<file path="config.mk">
export PLATFORM = asap7
export DESIGN_NAME = lsu_bus_adapter_flat
export DESIGN_NICKNAME = d
export VERILOG_FILES = /design/src/rtl/lsu_bus_adapter_if.sv /design/src/rtl/lsu_bus_adapter.sv /design/src/flat_wrapper.sv
export SDC_FILE = /design/constraint.sdc
export NUM_CORES = 1
export LEC_CHECK = 0
export BUFFER_PORTS_ARGS = -buffer_cell BUFx4_ASAP7_75t_R
export CAP_MARGIN = 20
export CORE_MARGIN = 2
export CORE_UTILIZATION = 57
export CORNER = WC
export CTS_BUF_LIST = BUFx8_ASAP7_75t_R
export CTS_CLUSTER_SIZE = 12
export DETAILED_ROUTE_END_ITERATION = 7
export GPL_TIMING_DRIVEN = 0
export PLACE_DENSITY = 0.85
export SLEW_MARGIN = 20
export SYNTH_ARGS = -nofsm -noshare
export SYNTH_HDL_FRONTEND = slang
export SYNTH_SLANG_ARGS = --single-unit
</file>
<file path="constraint.sdc">
# times in ps, capacitances in fF
create_clock -name clk -period 880 [get_ports clk]
set_clock_uncertainty 20 [all_clocks]
set_input_delay 88 -clock clk [delete_from_list [all_inputs] [get_ports clk]]
set_output_delay 88 -clock clk [all_outputs]
set_load 1 [all_outputs]
</file>
<file path="src/rtl/lsu_bus_adapter_if.sv">
// rtl/lsu_bus_adapter_if.sv - memory op encoding plus pipeline-side and bus-side interfaces of the LSU
package lsu_pkg;
    typedef enum logic [3:0] {
        MEM_NOP = 4'd0,
        MEM_SB  = 4'd1,
        MEM_SH  = 4'd2,
        MEM_SW  = 4'd3,
        MEM_LB  = 4'd4,
        MEM_LH  = 4'd5,
        MEM_LW  = 4'd6,
        MEM_LBU = 4'd7,
        MEM_LHU = 4'd8
    } mem_op_t;
endpackage

interface lsu_req_if #(
    parameter int ADDR_W = 32
);
    logic                req_valid;
    logic                req_ready;
    lsu_pkg::mem_op_t    req_op;
    logic [ADDR_W-1:0]   req_addr;
    logic [31:0]         req_wdata;
    logic                stall;
    logic                resp_valid;
    logic [31:0]         resp_rdata;
    logic                resp_err;

    modport master (
        output req_valid, req_op, req_addr, req_wdata,
        input  req_ready, stall, resp_valid, resp_rdata, resp_err
    );
    modport slave (
        input  req_valid, req_op, req_addr, req_wdata,
        output req_ready, stall, resp_valid, resp_rdata, resp_err
    );
endinterface

interface lsu_mem_if #(
    parameter int ADDR_W = 32,
    parameter int BUS_W  = 32
);
    localparam int NB = BUS_W / 8;

    logic              bus_req;
    logic              bus_we;
    logic [ADDR_W-1:0] bus_addr;
    logic [NB-1:0]     bus_be;
    logic [BUS_W-1:0]  bus_wdata;
    logic              bus_gnt;
    logic              bus_rvalid;
    logic [BUS_W-1:0]  bus_rdata;
    logic              bus_err;

    modport master (
        output bus_req, bus_we, bus_addr, bus_be, bus_wdata,
        input  bus_gnt, bus_rvalid, bus_rdata, bus_err
    );
    modport slave (
        input  bus_req, bus_we, bus_addr, bus_be, bus_wdata,
        output bus_gnt, bus_rvalid, bus_rdata, bus_err
    );
endinterface

</file>
<file path="src/rtl/lsu_bus_adapter.sv">
// rtl/lsu_bus_adapter.sv - load/store unit bridging the MEM stage to a byte-enabled data bus
// Define LSU_MISALIGN_SPLIT_EN to issue bus-word-crossing misaligned accesses as two beats.
module lsu_bus_adapter #(
    parameter int ADDR_W = 32,
    parameter int BUS_W  = 32
) (
    input  logic      clk,
    input  logic      rst,
    lsu_req_if.slave  req,
    lsu_mem_if.master bus
);
    import lsu_pkg::*;

    localparam int NB    = BUS_W / 8;
    localparam int OFF_W = $clog2(NB);

`ifdef LSU_MISALIGN_SPLIT_EN
    localparam bit SPLIT_EN = 1'b1;
`else
    localparam bit SPLIT_EN = 1'b0;
`endif

    typedef enum logic [2:0] {IDLE, REQ1, WAIT1, REQ2, WAIT2, RESP} state_t;

    function automatic logic [2:0] op_size(input mem_op_t op);
        case (op)
            MEM_SB, MEM_LB, MEM_LBU: return 3'd1;
            MEM_SH, MEM_LH, MEM_LHU: return 3'd2;
            MEM_SW, MEM_LW:          return 3'd4;
            default:                 return 3'd0;
        endcase
    endfunction

    function automatic logic is_store(input mem_op_t op);
        return (op == MEM_SB) || (op == MEM_SH) || (op == MEM_SW);
    endfunction

    function automatic logic is_load(input mem_op_t op);
        return (op == MEM_LB) || (op == MEM_LH) || (op == MEM_LW) ||
               (op == MEM_LBU) || (op == MEM_LHU);
    endfunction

    function automatic logic [31:0] extend(input mem_op_t op, input logic [31:0] raw);
        case (op)
            MEM_LB:  return {{24{raw[7]}}, raw[7:0]};
            MEM_LBU: return {24'd0, raw[7:0]};
            MEM_LH:  return {{16{raw[15]}}, raw[15:0]};
            MEM_LHU: return {16'd0, raw[15:0]};
            MEM_LW:  return raw;
            default: return 32'd0;
        endcase
    endfunction

    state_t            state_q, state_d;
    mem_op_t           op_q;
    logic [ADDR_W-1:0] addr_q;
    logic [31:0]       wdata_q;
    logic [BUS_W-1:0]  lo_q;
    logic [31:0]       rdata_q;
    logic              err_q;

    logic               accept, ld_lo, finish;
    logic [2:0]         in_size, size_q;
    logic               in_misaligned, crosses;
    logic [OFF_W-1:0]   off;
    logic [NB-1:0]      mask;
    logic [2*NB-1:0]    be_wide;
    logic [2*BUS_W-1:0] wd_wide, rd_wide;
    logic [31:0]        rd_raw;
    logic [ADDR_W-1:0]  base;
    logic               active, second, store_q;

    // Lane placement works on a double-width window so the upper half is beat 2.
    always_comb begin
        in_size       = op_size(req.req_op);
        in_misaligned = ((in_size == 3'd2) && req.req_addr[0]) ||
                        ((in_size == 3'd4) && (req.req_addr[1:0] != 2'b00));
        size_q  = op_size(op_q);
        store_q = is_store(op_q);
        off     = addr_q[OFF_W-1:0];
        crosses = (int'(off) + int'(size_q)) > NB;
        base    = {addr_q[ADDR_W-1:OFF_W], {OFF_W{1'b0}}};
        mask    = '0;
        case (size_q)
            3'd1:    mask[0]   = 1'b1;
            3'd2:    mask[1:0] = 2'b11;
            3'd4:    mask[3:0] = 4'b1111;
            default: mask      = '0;
        endcase
        be_wide = {{NB{1'b0}}, mask} << off;
        wd_wide = {{(2*BUS_W-32){1'b0}}, wdata_q} << {off, 3'b000};
        rd_wide = (state_q == WAIT2) ? {bus.bus_rdata, lo_q}
                                     : {{BUS_W{1'b0}}, bus.bus_rdata};
        rd_raw  = 32'(rd_wide >> {off, 3'b000});
    end

    always_comb begin
        state_d = state_q;
        accept  = 1'b0;
        ld_lo   = 1'b0;
        finish  = 1'b0;
        case (state_q)
            IDLE: begin
                if (req.req_valid) begin
                    accept = 1'b1;
                    if ((in_size == 3'd0) || (in_misaligned && !SPLIT_EN))
                        state_d = RESP;
                    else
                        state_d = REQ1;
                end
            end
            REQ1: if (bus.bus_gnt) state_d = WAIT1;
            WAIT1: begin
                if (bus.bus_rvalid) begin
                    if (!bus.bus_err && SPLIT_EN && crosses) begin
                        ld_lo   = 1'b1;
                        state_d = REQ2;
                    end else begin
                        finish  = 1'b1;
                        state_d = RESP;
                    end
                end
            end
            REQ2: if (bus.bus_gnt) state_d = WAIT2;
            WAIT2: begin
                if (bus.bus_rvalid) begin
                    finish  = 1'b1;
                    state_d = RESP;
                end
            end
            RESP:    state_d = IDLE;
            default: state_d = IDLE;
        endcase
    end

    always_ff @(posedge clk or posedge rst) begin
        if (rst) state_q <= IDLE;
        else     state_q <= state_d;
    end

    always_ff @(posedge clk or posedge rst) begin
        if (rst) begin
            op_q    <= MEM_NOP;
            addr_q  <= '0;
            wdata_q <= '0;
            lo_q    <= '0;
            rdata_q <= '0;
            err_q   <= 1'b0;
        end else begin
            if (accept) begin
                op_q    <= req.req_op;
                addr_q  <= req.req_addr;
                wdata_q <= is_store(req.req_op) ? req.req_wdata : 32'd0;
                rdata_q <= '0;
                err_q   <= in_misaligned && !SPLIT_EN;
            end
            if (ld_lo) lo_q <= bus.bus_rdata;
            // A faulted access returns no data, even if a first beat succeeded.
            if (finish) begin
                err_q   <= bus.bus_err;
                rdata_q <= (is_load(op_q) && !bus.bus_err) ? extend(op_q, rd_raw) : 32'd0;
            end
        end
    end

    assign active = (state_q == REQ1) || (state_q == REQ2);
    assign second = (state_q == REQ2);

    assign req.req_ready  = (state_q == IDLE);
    assign req.stall      = (state_q != IDLE) || req.req_valid;
    assign req.resp_valid = (state_q == RESP);
    assign req.resp_rdata = (state_q == RESP) ? rdata_q : 32'd0;
    assign req.resp_err   = (state_q == RESP) && err_q;

    assign bus.bus_req   = active;
    assign bus.bus_we    = active && store_q;
    assign bus.bus_addr  = !active ? '0 : (second ? base + ADDR_W'(NB) : base);
    assign bus.bus_be    = !active ? '0 : (second ? be_wide[2*NB-1:NB] : be_wide[NB-1:0]);
    assign bus.bus_wdata = !(active && store_q) ? '0 :
                           (second ? wd_wide[2*BUS_W-1:BUS_W] : wd_wide[BUS_W-1:0]);
endmodule
</file>
<file path="src/flat_wrapper.sv">
// flat-port wrapper written by rule: the top's interface ports become plain ports
module lsu_bus_adapter_flat import lsu_pkg::*;
#(
    parameter int ADDR_W = 32,
    parameter int BUS_W  = 32
)
  (clk, rst, req_req_valid, req_req_op, req_req_addr, req_req_wdata, req_req_ready, req_stall, req_resp_valid, req_resp_rdata, req_resp_err, bus_bus_req, bus_bus_we, bus_bus_addr, bus_bus_be, bus_bus_wdata, bus_bus_gnt, bus_bus_rvalid, bus_bus_rdata, bus_bus_err);
  lsu_req_if #(.ADDR_W(ADDR_W)) req_i ();
  lsu_mem_if #(.ADDR_W(ADDR_W), .BUS_W(BUS_W)) bus_i ();
  input  logic clk;
  input  logic rst;
  input wire logic [$bits(req_i.req_valid)-1:0] req_req_valid;
  input wire logic [$bits(req_i.req_op)-1:0] req_req_op;
  input wire logic [$bits(req_i.req_addr)-1:0] req_req_addr;
  input wire logic [$bits(req_i.req_wdata)-1:0] req_req_wdata;
  output wire logic [$bits(req_i.req_ready)-1:0] req_req_ready;
  output wire logic [$bits(req_i.stall)-1:0] req_stall;
  output wire logic [$bits(req_i.resp_valid)-1:0] req_resp_valid;
  output wire logic [$bits(req_i.resp_rdata)-1:0] req_resp_rdata;
  output wire logic [$bits(req_i.resp_err)-1:0] req_resp_err;
  output wire logic [$bits(bus_i.bus_req)-1:0] bus_bus_req;
  output wire logic [$bits(bus_i.bus_we)-1:0] bus_bus_we;
  output wire logic [$bits(bus_i.bus_addr)-1:0] bus_bus_addr;
  output wire logic [$bits(bus_i.bus_be)-1:0] bus_bus_be;
  output wire logic [$bits(bus_i.bus_wdata)-1:0] bus_bus_wdata;
  input wire logic [$bits(bus_i.bus_gnt)-1:0] bus_bus_gnt;
  input wire logic [$bits(bus_i.bus_rvalid)-1:0] bus_bus_rvalid;
  input wire logic [$bits(bus_i.bus_rdata)-1:0] bus_bus_rdata;
  input wire logic [$bits(bus_i.bus_err)-1:0] bus_bus_err;
  assign req_i.req_valid = req_req_valid;
  assign req_i.req_op = req_req_op;
  assign req_i.req_addr = req_req_addr;
  assign req_i.req_wdata = req_req_wdata;
  assign req_req_ready = req_i.req_ready;
  assign req_stall = req_i.stall;
  assign req_resp_valid = req_i.resp_valid;
  assign req_resp_rdata = req_i.resp_rdata;
  assign req_resp_err = req_i.resp_err;
  assign bus_bus_req = bus_i.bus_req;
  assign bus_bus_we = bus_i.bus_we;
  assign bus_bus_addr = bus_i.bus_addr;
  assign bus_bus_be = bus_i.bus_be;
  assign bus_bus_wdata = bus_i.bus_wdata;
  assign bus_i.bus_gnt = bus_bus_gnt;
  assign bus_i.bus_rvalid = bus_bus_rvalid;
  assign bus_i.bus_rdata = bus_bus_rdata;
  assign bus_i.bus_err = bus_bus_err;
  lsu_bus_adapter #(.ADDR_W(ADDR_W), .BUS_W(BUS_W)) u_core (.clk(clk), .rst(rst), .req(req_i), .bus(bus_i));
endmodule
</file>
==> results of run 1 <==
==> logic make-up after synthesis <==
family                    after synthesis  synth area share [%]
xor gates and xnor gates               22                 3.071
other                                   2               0.07614
AOI/OAI and AO/OA                     269                 26.12
and+or+nand+nor                       356                 27.77
DFF                                   104                 34.31
buffers and inverters                 169                 8.655
==> state kept, by name, indices dropped and copies added, names as in the netlist <==
register,cells
u_core.addr_q,32
u_core.err_q,1
u_core.op_q,4
u_core.rdata_q,32
u_core.state_q,3
u_core.wdata_q,32
==> placed cells by master (no fill, tap or decap), types with 2 or more instances in the layout <==
master,netlist,layout
BUFx4,0,209
DFFASRHQNx1,104,104
TIEHIx1,1,104
AND3x1,94,94
BUFx2,84,85
INVx1,84,83
OA21x2,81,81
AND2x2,76,76
NAND2x1,76,76
AO21x1,64,64
AO22x1,42,42
NOR2x1,39,39
OR3x1,27,27
AO221x1,23,23
OA211x2,18,18
XOR2x2,16,16
OR2x2,13,13
AOI21x1,12,12
AO32x1,10,10
OR4x1,9,9
OAI21x1,9,9
BUFx8,0,9
OAI22x1,7,7
XNOR2x2,6,6
AND4x1,5,5
OR5x1,4,4
OR4x2,4,4
AND3x2,3,3
AND5x1,2,2
OR5x2,2,2
INVx4,0,2
TIELOx1,1,2
CKINVDCx6p67,0,2
BUFx16f,0,2
==> Yosys cell counts (all sizes together), types with 10 or more instances <==
| library cell | number |
|---|---|
| DFFASRHQN | 104 |
| OR4 | 13 |
| AO221 | 23 |
| AO21 | 64 |
| OA21 | 81 |
| OR2 | 13 |
| NOR2 | 39 |
| BUF | 85 |
| AND3 | 97 |
| XOR2 | 16 |
| AND2 | 77 |
| AO32 | 10 |
| OR3 | 27 |
| OA211 | 18 |
| NAND2 | 76 |
| AOI21 | 12 |
| INV | 84 |
| AO22 | 42 |
==> power by group through the flow <==
stage	Sequential (mW)	Combinational [mW]	Clock [mW]
after CTS	0.181	0.448	0.0784
after global routing	0.184	0.470	0.0820
after detailed placement	0.184	0.447	0
after global placement	0.183	0.442	0
after floorplan	0.178	0.349	0
final	0.182	0.454	0.0783
==> how the worst max path moves through the flow <==
stage	from	endpoint	slack [ps]
2_1_floorplan	u_core.addr_q[7]	bus_bus_addr[29]	212
3_3_place_gp	rst	u_core.wdata_q[2]	110
3_5_place_dp	u_core.addr_q[7]	bus_bus_addr[25]	149
4_1_cts	u_core.addr_q[7]	bus_bus_addr[25]	54
5_1_grt	u_core.addr_q[7]	bus_bus_addr[31]	35
6_report	u_core.addr_q[7]	bus_bus_addr[25]	54
==> final cells by class <==
cell class	instances	area (um2)
buffer	85	6.269
clock buffer	9	1.575
clock inverter	7	1.677
fill	1067	46.06
inverter	84	3.718
multi-input combinational	647	65.44
sequential	104	39.42
tap	102	2.974
tie	106	4.636
timing repair buffer	213	22.31
==> per-layer routing <==
metal	share of wire (%)	up-vias	wire length (um)	track usage, %
M7	0	-	0	0
M4	16	170	530	4.666
M3	48	998	1618	24.77
M5	6.0	4	204	4.211
M2	31	5387	1036	25.59
M1	-	3740	-	-
M6	0.088	0	3	0
==> through the flow <==
stage               power, mW  util [%]  worst slack [ps]  hold WS, ps  instances
finish                 0.7140     76.27             53.71        15.85       1357
global route           0.7364     76.27             35.00        13.32       1357
CTS                    0.7080     76.23             53.84       0.3318       1356
detailed placement     0.6307     74.55             148.5        92.25       1340
global placement       0.6248     74.07             110.0        91.63       1337
floorplan              0.5270         -             211.6        60.05       1026
==> timing repair <==
action / CTS / global route
endpoints found under the hold margin: 0 / 1
setup buffers: 0 / 0
hold buffers: 0 / 1
==> results_dict.tcl, run 1 <==
set metrics [dict create \
    path_class "flip-flop to output port" \
    io_pins 212 \
    p_sw_share_pct 43.66 \
    period_minus_slack_ps 826.3 \
    peakVddDrop_v 0.001970 \
    ys_warn_count 1 \
    grt_pass1_wl_um 5046 \
    layout.nets 1356 \
    cts_buffers 9 \
    end_kind "output port" \
    vias 10299 \
    leakage_nw 1849 \
    overflow 0 \
    cts.sinks 104 \
    rr_endpoint "u_core.rdata_q[8]" \
    setup_tns_ps 0 \
    avgSynthCellArea_um2 0.1246 \
    seqPwrFrac_pct 25.5 \
    clkPwrFrac_pct 11.0 \
    synth_cell_types 35 \
    async_flop_share_pct 100.0 \
    crit_family "simple AND/OR/NAND/NOR gates" \
    diodes 0 \
    power.density_nw_per_um2 4824 \
    crit_required_ps 772 \
    grt_pass1_vias 9158 \
    syn2layout_area_growth_pct 28.83 \
    dieArea_um2 331.1 \
    p_comb_share_pct 63.6 \
    worst-path-stages 7 \
    switching_power_mw 0.3117 \
    status "completed" \
    globalplace.congestion 0.6375 \
    fmax_mhz 1210 \
    drc 0 \
    cp-start-kind "flip-flop" \
    synth_top_area_share_pct 34.31 \
    rsz0062_at_grt "false" \
    cts_max_level 3 \
    slew_viol_final 0 \
    drive_above_1_share_pct 42.79 \
    postRouteAntennaNets 0 \
    start_util_pct 59.20 \
    ys_seq_elements 104 \
    rows 51 \
    syn-instance-count 922 \
    critPathMaxFanout 6 \
    groute.usage.overall_pct 12.14 \
    relSlewSlack_pct 64.69 \
    cts_tree "built" \
    crit_chain "OR4x1 > OR5x1 > OR5x2 > OR4x2 > OR3x1 > AND3x2 > BUFx4" \
    initialDrtViolationCount 324 \
    fp.coreArea_um2 194.1 \
    r2r_cells 8 \
    period_share_pct 93.90 \
    r2r_slack_ps 325 \
    arrival_ps 718 \
    wl_per_cell_um 2.500 \
    viasPerCell 7.590 \
    clock_path_buffers 2 \
    hold_violations 0 \
    grt_max_degree 30 \
    cts-root-buf "BUFx8" \
    r2r_start "u_core.state_q[2]" \
    internal_power_mw 0.4005 \
    min_path_type "input port to asynchronous set/reset pin" \
    die_h_um 18.20 \
    port_buffers 209 \
    dpl.hpwl_um 2721 \
    cap_violations 0 \
    drt_wl_total_um 3393 \
    first_pass_iters 4 \
    ys_seq_area_share_pct 34.31 \
    synth_area_um2 114.9 \
    design_area_um2 148.0 \
    clkLatencyLatePin_ps 82 \
    worstMarginPinSlew_ps 113.0 \
    critPathSlowestCell "DFFASRHQNx1" \
    worst-path-buf-inv 1 \
    die_x_um 18.20 \
    synth_area_leaders "DFFASRHQNx1, OA21x2, AND3x1" \
    clkSlewWorstSetupHoldPaths_ps 32 \
    synth_top_cell_by_area "DFFASRHQNx1" \
    slowest_delay_ps 126 \
    placed_area_um2 144.7 \
    cts_resized 0 \
    finalSetupViolCount 0 \
    synth_flop_cell "DFFASRHQNx1" \
]
Note: power is estimated with default switching activity, not from simulation.
==> inputs of run 2 (changes only) <==
- ABC_AREA: not set -> 1
- CORE_UTILIZATION: 57 -> 58
==> run 2 against run 1 <==
Net effect: sequential cell count unchanged; synthesized area up 13%; worst hold slack worse by 8.6 ps; global-route usage down 0.20 points; critical path depth unchanged; sequential power up 5%; die area up 8.7%.
==> results_dict.tcl, run 2 <==
set metrics [dict create \
    grt_max_degree 33 \
    globalplace.congestion 0.6292 \
    rows 54 \
    finalSetupViolCount 0 \
    slew_viol_final 0 \
    fp.coreArea_um2 217.3 \
    fin_ws_ps 142.4 \
    syn2layout_area_growth_pct 25.44 \
    ys_warn_count 1 \
    leakage_nw 1985 \
    end_kind "output port" \
    die_x_um 18.97 \
    cts.sinks 104 \
    drc 0 \
    crit_path_start "u_core.state_q[2]" \
    cts_max_level 3 \
    ys_seq_area_share_pct 30.32 \
    rsz0062_at_grt "false" \
    groute.usage.overall_pct 11.94 \
    crit_top_cell "INVx1" \
    synth_area_leaders "DFFASRHQNx1, NAND2x1, AO21x1" \
    grt_pass1_vias 10142 \
    dpl.hpwl_um 3013 \
    crit_required_ps 772 \
    syn-instance-count 1103 \
    overflow 0 \
    crit_chain "INVx1 > NOR2x1 > AND3x1 > INVx1 > BUFx2 > AOI21x1 > BUFx4" \
    first_pass_iters 3 \
    setup_tns_ps 0 \
    r2r_start "u_core.state_q[0]" \
    fmax_mhz 1356 \
    cap_violations 0 \
    viasPerCell 7.092 \
    min_path_type "input port to asynchronous set/reset pin" \
    synth_area_um2 130.0 \
    cp-start-kind "flip-flop" \
    avgSynthCellArea_um2 0.1179 \
    status "completed" \
    grt_use_m3_pct 24.43 \
    cts_resized 0 \
    drive_above_1_share_pct 32.89 \
    relSlewSlack_pct 49.46 \
    slowest_delay_ps 129 \
    diodes 0 \
    synth_top_cell_by_area "DFFASRHQNx1" \
    vias 10943 \
    die_h_um 18.97 \
    clock_path_buffers 2 \
    port_buffers 209 \
    critPathMaxFanout 10 \
    cts_tree "built" \
    cts_buffers 9 \
    final_common_cell "BUFx4" \
    period_share_pct 83.81 \
    peakVddDrop_v 0.001812 \
    cts-root-buf "BUFx8" \
    wl_m3_um 1768 \
    num-fill-cells 1208 \
    period_minus_slack_ps 737.6 \
    synth_cell_types 34 \
    arrival_ps 630 \
    path_class "flip-flop to output port" \
    cts_setup_buffers 0 \
    postRouteAntennaNets 0 \
    top_usage_layer "M2" \
    clkSlewWorstSetupHoldPaths_ps 33 \
    grt_pass1_wl_um 5526 \
    reg_top3 "u_core.addr_q x32, u_core.rdata_q x32, u_core.wdata_q x32" \
    hold_violations 0 \
    synthTopCellsByCount "NAND2x1, AO21x1, INVx1, NOR2x1, AND2x2" \
    dp_slack_ps 236.2 \
    dieArea_um2 360.0 \
    wl_m2_um 1150 \
    synth.most_common_cell "NAND2x1" \
    ys_seq_elements 104 \
    critPathSlowestCell "DFFASRHQNx1" \
    m4_usage_pct 4.870 \
    synth_flop_cell "DFFASRHQNx1" \
    async_flop_share_pct 100.0 \
    initialDrtViolationCount 164 \
    clkLatencyLatePin_ps 82 \
    layout_common_cells "BUFx4, NAND2x1, AO21x1, NOR2x1, INVx1" \
    wl_per_cell_um 2.356 \
    worstMarginPinSlew_ps 161.7 \
    holdBufCountCts 0 \
    gr-usage-m2_pct 25.23 \
    hold_ws_ps 7.292 \
    power.density_nw_per_um2 4742 \
    wl_m4_um 546 \
    drt_wl_total_um 3636 \
    start_util_pct 59.84 \
    synth_top_area_share_pct 30.32 \
    io_pins 212 \
    layout.nets 1536 \
]
[run 2: changes by cell type after synthesis, sizes merged, moves of 22 or more]
cell and delta:
NOR2 +82, NAND2 +74, AND3 -70, AO21 +67, AOI21 +51, OAI21 +49, OA21 -48, AND2 +38
INV +37, AO221 -22
[run 2: cell families (layout without fill, tap and decap cells)]
| group | count (synthesis) | after routing | synth area share (%) |
|---|---|---|---|
| DFF | 104 | 104 | 30.32 |
| AOI/OAI and AO/OA | 334 | 334 | 27.44 |
| buffers and inverters | 192 | 420 | 8.398 |
| other | 2 | 106 | 0.06727 |
| and+or+nand+nor | 466 | 466 | 33.17 |
| xor gates and xnor gates | 5 | 5 | 0.6167 |
[run 2: layout make-up]
type | instances | area [um2] | share of cell area [%]
multi-input combinational | 805 | 79.61 | 48.80
buffer | 71 | 5.570 | 3.414
sequential | 104 | 39.42 | 24.17
timing repair buffer | 212 | 22.29 | 13.67
clock buffer | 9 | 1.575 | 0.9653
clock inverter | 7 | 1.473 | 0.9028
tie | 106 | 4.636 | 2.842
inverter | 121 | 5.395 | 3.307
tap | 108 | 3.149 | 1.931
[run 2: path summary, 6_finish.rpt]
check | end | slack, ps | depth (start not counted)
worst max-delay path | bus_bus_wdata[6] | 142 | 7
worst max register to register | u_core.rdata_q[16] | 311 | 8
max in group asynchronous | u_core.rdata_q[20] | 733 | 3
min in group clk | u_core.addr_q[15] | 21 | 2
worst min-delay path | u_core.wdata_q[15] | 7 | 2
worst min register to register | u_core.rdata_q[0] | 62 | 1
[run 2: power by group]
| group | leakage, nW | internal, mW | switching (mW) |
|---|---|---|---|
| sequential | 213 | 0.150 | 0.0421 |
| clock | 45.4 | 0.0327 | 0.0451 |
| combinational | 1730 | 0.212 | 0.289 |
| total | 1980 | 0.395 | 0.376 |
[run 2: per-stage QoR]
step	total power [mW]	utilization, %	area (um2)	cells
2_1_floorplan	0.5962	-	134.6	1207
3_3_place_gp	0.6853	73.20	159.1	1524
3_5_place_dp	0.6918	73.66	160.1	1527
4_1_cts	0.7701	75.07	163.1	1543
5_1_grt	0.8007	75.07	163.1	1543
6_report	0.7736	75.07	163.1	1543
[run 2: worst max-delay path, delay by kind of cell (launching register included)]
| family | cells | cell delay (ps) |
|---|---|---|
| AO/OA/AOI/OAI | 1 | 32 |
| buffers and inverters | 4 | 268 |
| flip-flops | 1 | 129 |
| AND/OR/NAND/NOR | 2 | 114 |
[run 2: metal layers]
metal	vias up	share of wire, %
M7	-	0
M6	0	0
M5	0	4.7
M4	133	15
M3	874	49
M2	5798	32
M1	4138	-
==> inputs of run 3 (changes only) <==
- clock period: 880 -> 710 ps (I/O delays scaled with it)
==> run 3 against run 2 <==
Net effect: non-clock buffer count increased by 7; utilization increased by 0.25 points; power increased by 24%; global-route usage about the same; worst hold slack got worse by 3.7 ps; combinational power increased by 24%; setup slack got worse by 120 ps; die area unchanged; critical path depth increased by 5; sequential cell count unchanged; critical endpoint is now bus_bus_addr[23]; largest cell class unchanged.
==> results_dict.tcl, run 3 (synthesis gave the netlist of run 2 again) <==
set metrics [dict create \
    layout.nets 1543 \
    die_x_um 18.97 \
    period_minus_slack_ps 688.5 \
    slew_viol_final 0 \
    arrival_ps 597 \
    crit_top_cell "NAND2x1" \
    first_pass_iters 4 \
    design_area_um2 163.7 \
    cap_violations 0 \
    internal_power_mw 0.4918 \
    cp-start-kind "flip-flop" \
    initialDrtViolationCount 176 \
    end_kind "output port" \
    diodes 0 \
    viasPerCell 7.142 \
    syn2layout_area_growth_pct 25.86 \
    clkPwrFrac_pct 10.1 \
    globalplace.congestion 0.6292 \
    grt_pass1_wl_um 5525 \
    cts-root-buf "BUFx8" \
    cts_max_level 3 \
    worst-path-buf-inv 5 \
    p_sw_share_pct 48.60 \
    final_common_cell "BUFx4" \
    hold_ws_ps 3.612 \
    p_comb_share_pct 65.2 \
    crit_family "buffers and inverters" \
    switching_power_mw 0.4669 \
    setup_tns_ps 0 \
    drc 0 \
    dpl.hpwl_um 3013 \
    min_path_type "input port to flip-flop" \
    rsz0062_at_grt "false" \
    critPathSlowestCell "DFFASRHQNx1" \
    rows 54 \
    cts.sinks 104 \
    dp_slack_ps 83.19 \
    power_mw 0.9607 \
    slowest_delay_ps 96 \
    postLayoutCoreUtil_pct 75.32 \
    drive_above_1_share_pct 33.29 \
    fmax_mhz 1453 \
    wl_per_cell_um 2.348 \
    finalSetupViolCount 0 \
    peakVddDrop_v 0.002365 \
    start_util_pct 59.84 \
    power.density_nw_per_um2 5870 \
    period_share_pct 96.97 \
    cts_tree "built" \
    num-fill-cells 1207 \
    layout_common_cells "BUFx4, NAND2x1, AO21x1, NOR2x1, INVx1" \
    place_inst 1527 \
    clkSlewWorstSetupHoldPaths_ps 35 \
    relSlewSlack_pct 49.26 \
    vias 11070 \
    die_h_um 18.97 \
    fp.coreArea_um2 217.3 \
    seqPwrFrac_pct 24.7 \
    path_class "flip-flop to output port" \
    dieArea_um2 360.0 \
    io_pins 212 \
    drt_wl_total_um 3640 \
    crit_chain "BUFx6f > INVx3 > AND3x1 > BUFx3 > NAND2x1 > NOR2x1 > NAND2x1 > INVx1 > NAND2x1 > OAI21x1 > AOI21x1 > BUFx4" \
    status "completed" \
    postRouteAntennaNets 0 \
    clock_path_buffers 2 \
    grt_max_degree 33 \
    r2r_slack_ps 146 \
    reg_top3 "u_core.addr_q x32, u_core.rdata_q x32, u_core.wdata_q x32" \
    worstMarginPinSlew_ps 162.4 \
    fin_ws_ps 21.54 \
    overflow 0 \
    clkLatencyLatePin_ps 83 \
    port_buffers 209 \
    crit_required_ps 619 \
    cts_buffers 9 \
    leakage_nw 1992 \
    instances_no_fill 1550 \
    hold_violations 0 \
    groute.usage.overall_pct 11.93 \
    critPathMaxFanout 10 \
    placed_area_um2 160.1 \
    grt_pass1_vias 10141 \
]
run 3: cell count changes in the layout (fill, tap and decap cells not counted), sizes merged:
cell / before / now
BUF: 292 / 299
run 3: final timing paths:
kind | depth (start not counted) | startpoint | end
min reg2reg | 1 | u_core.rdata_q[0] | u_core.rdata_q[0]
min in group asynchronous | 3 | rst | u_core.wdata_q[15]
max in group asynchronous | 4 | rst | u_core.rdata_q[20]
max | 12 | u_core.state_q[1] | bus_bus_addr[23]
max reg2reg | 8 | u_core.state_q[2] | u_core.rdata_q[16]
min | 2 | req_req_addr[14] | u_core.addr_q[14]
run 3: power by group through the flow:
stage / registers (mW) / clock network, mW / logic (mW)
finish: 0.237 / 0.0968 / 0.626
global route: 0.241 / 0.101 / 0.652
CTS: 0.238 / 0.0973 / 0.618
detailed placement: 0.241 / 0 / 0.616
global placement: 0.241 / 0 / 0.608
floorplan: 0.231 / 0 / 0.507
run 3: what timing repair did:
item,in CTS,in global routing
endpoints found under the hold margin,14,3
hold buffers,1,3
endpoints found under the setup margin,10,19
gates cloned,0,0
setup buffers,0,3
gates resized for setup,1,1
run 3: metal layers:
metal / vias up / GRT usage [%] / wire (um)
M7: - / 0 / 0
M6: 0 / 0 / 4
M2: 5863 / 25.13 / 1142
M4: 146 / 4.870 / 554
M3: 907 / 24.48 / 1765
M1: 4152 / - / -
M5: 2 / 3.671 / 173
run 3: layout make-up:
type                            instances  area (um2)  share of cell area, %
Multi-Input combinational cell        805       79.61                  48.64
Clock buffer                            9       1.575                 0.9621
Tap cell                              108       3.149                  1.924
Inverter                              121       5.409                  3.305
Timing Repair Buffer                  219       22.80                  13.93
Buffer                                 71       5.584                  3.412
Sequential cell                       104       39.42                  24.09
Tie cell                              106       4.636                  2.833
Clock inverter                          7       1.473                 0.8998
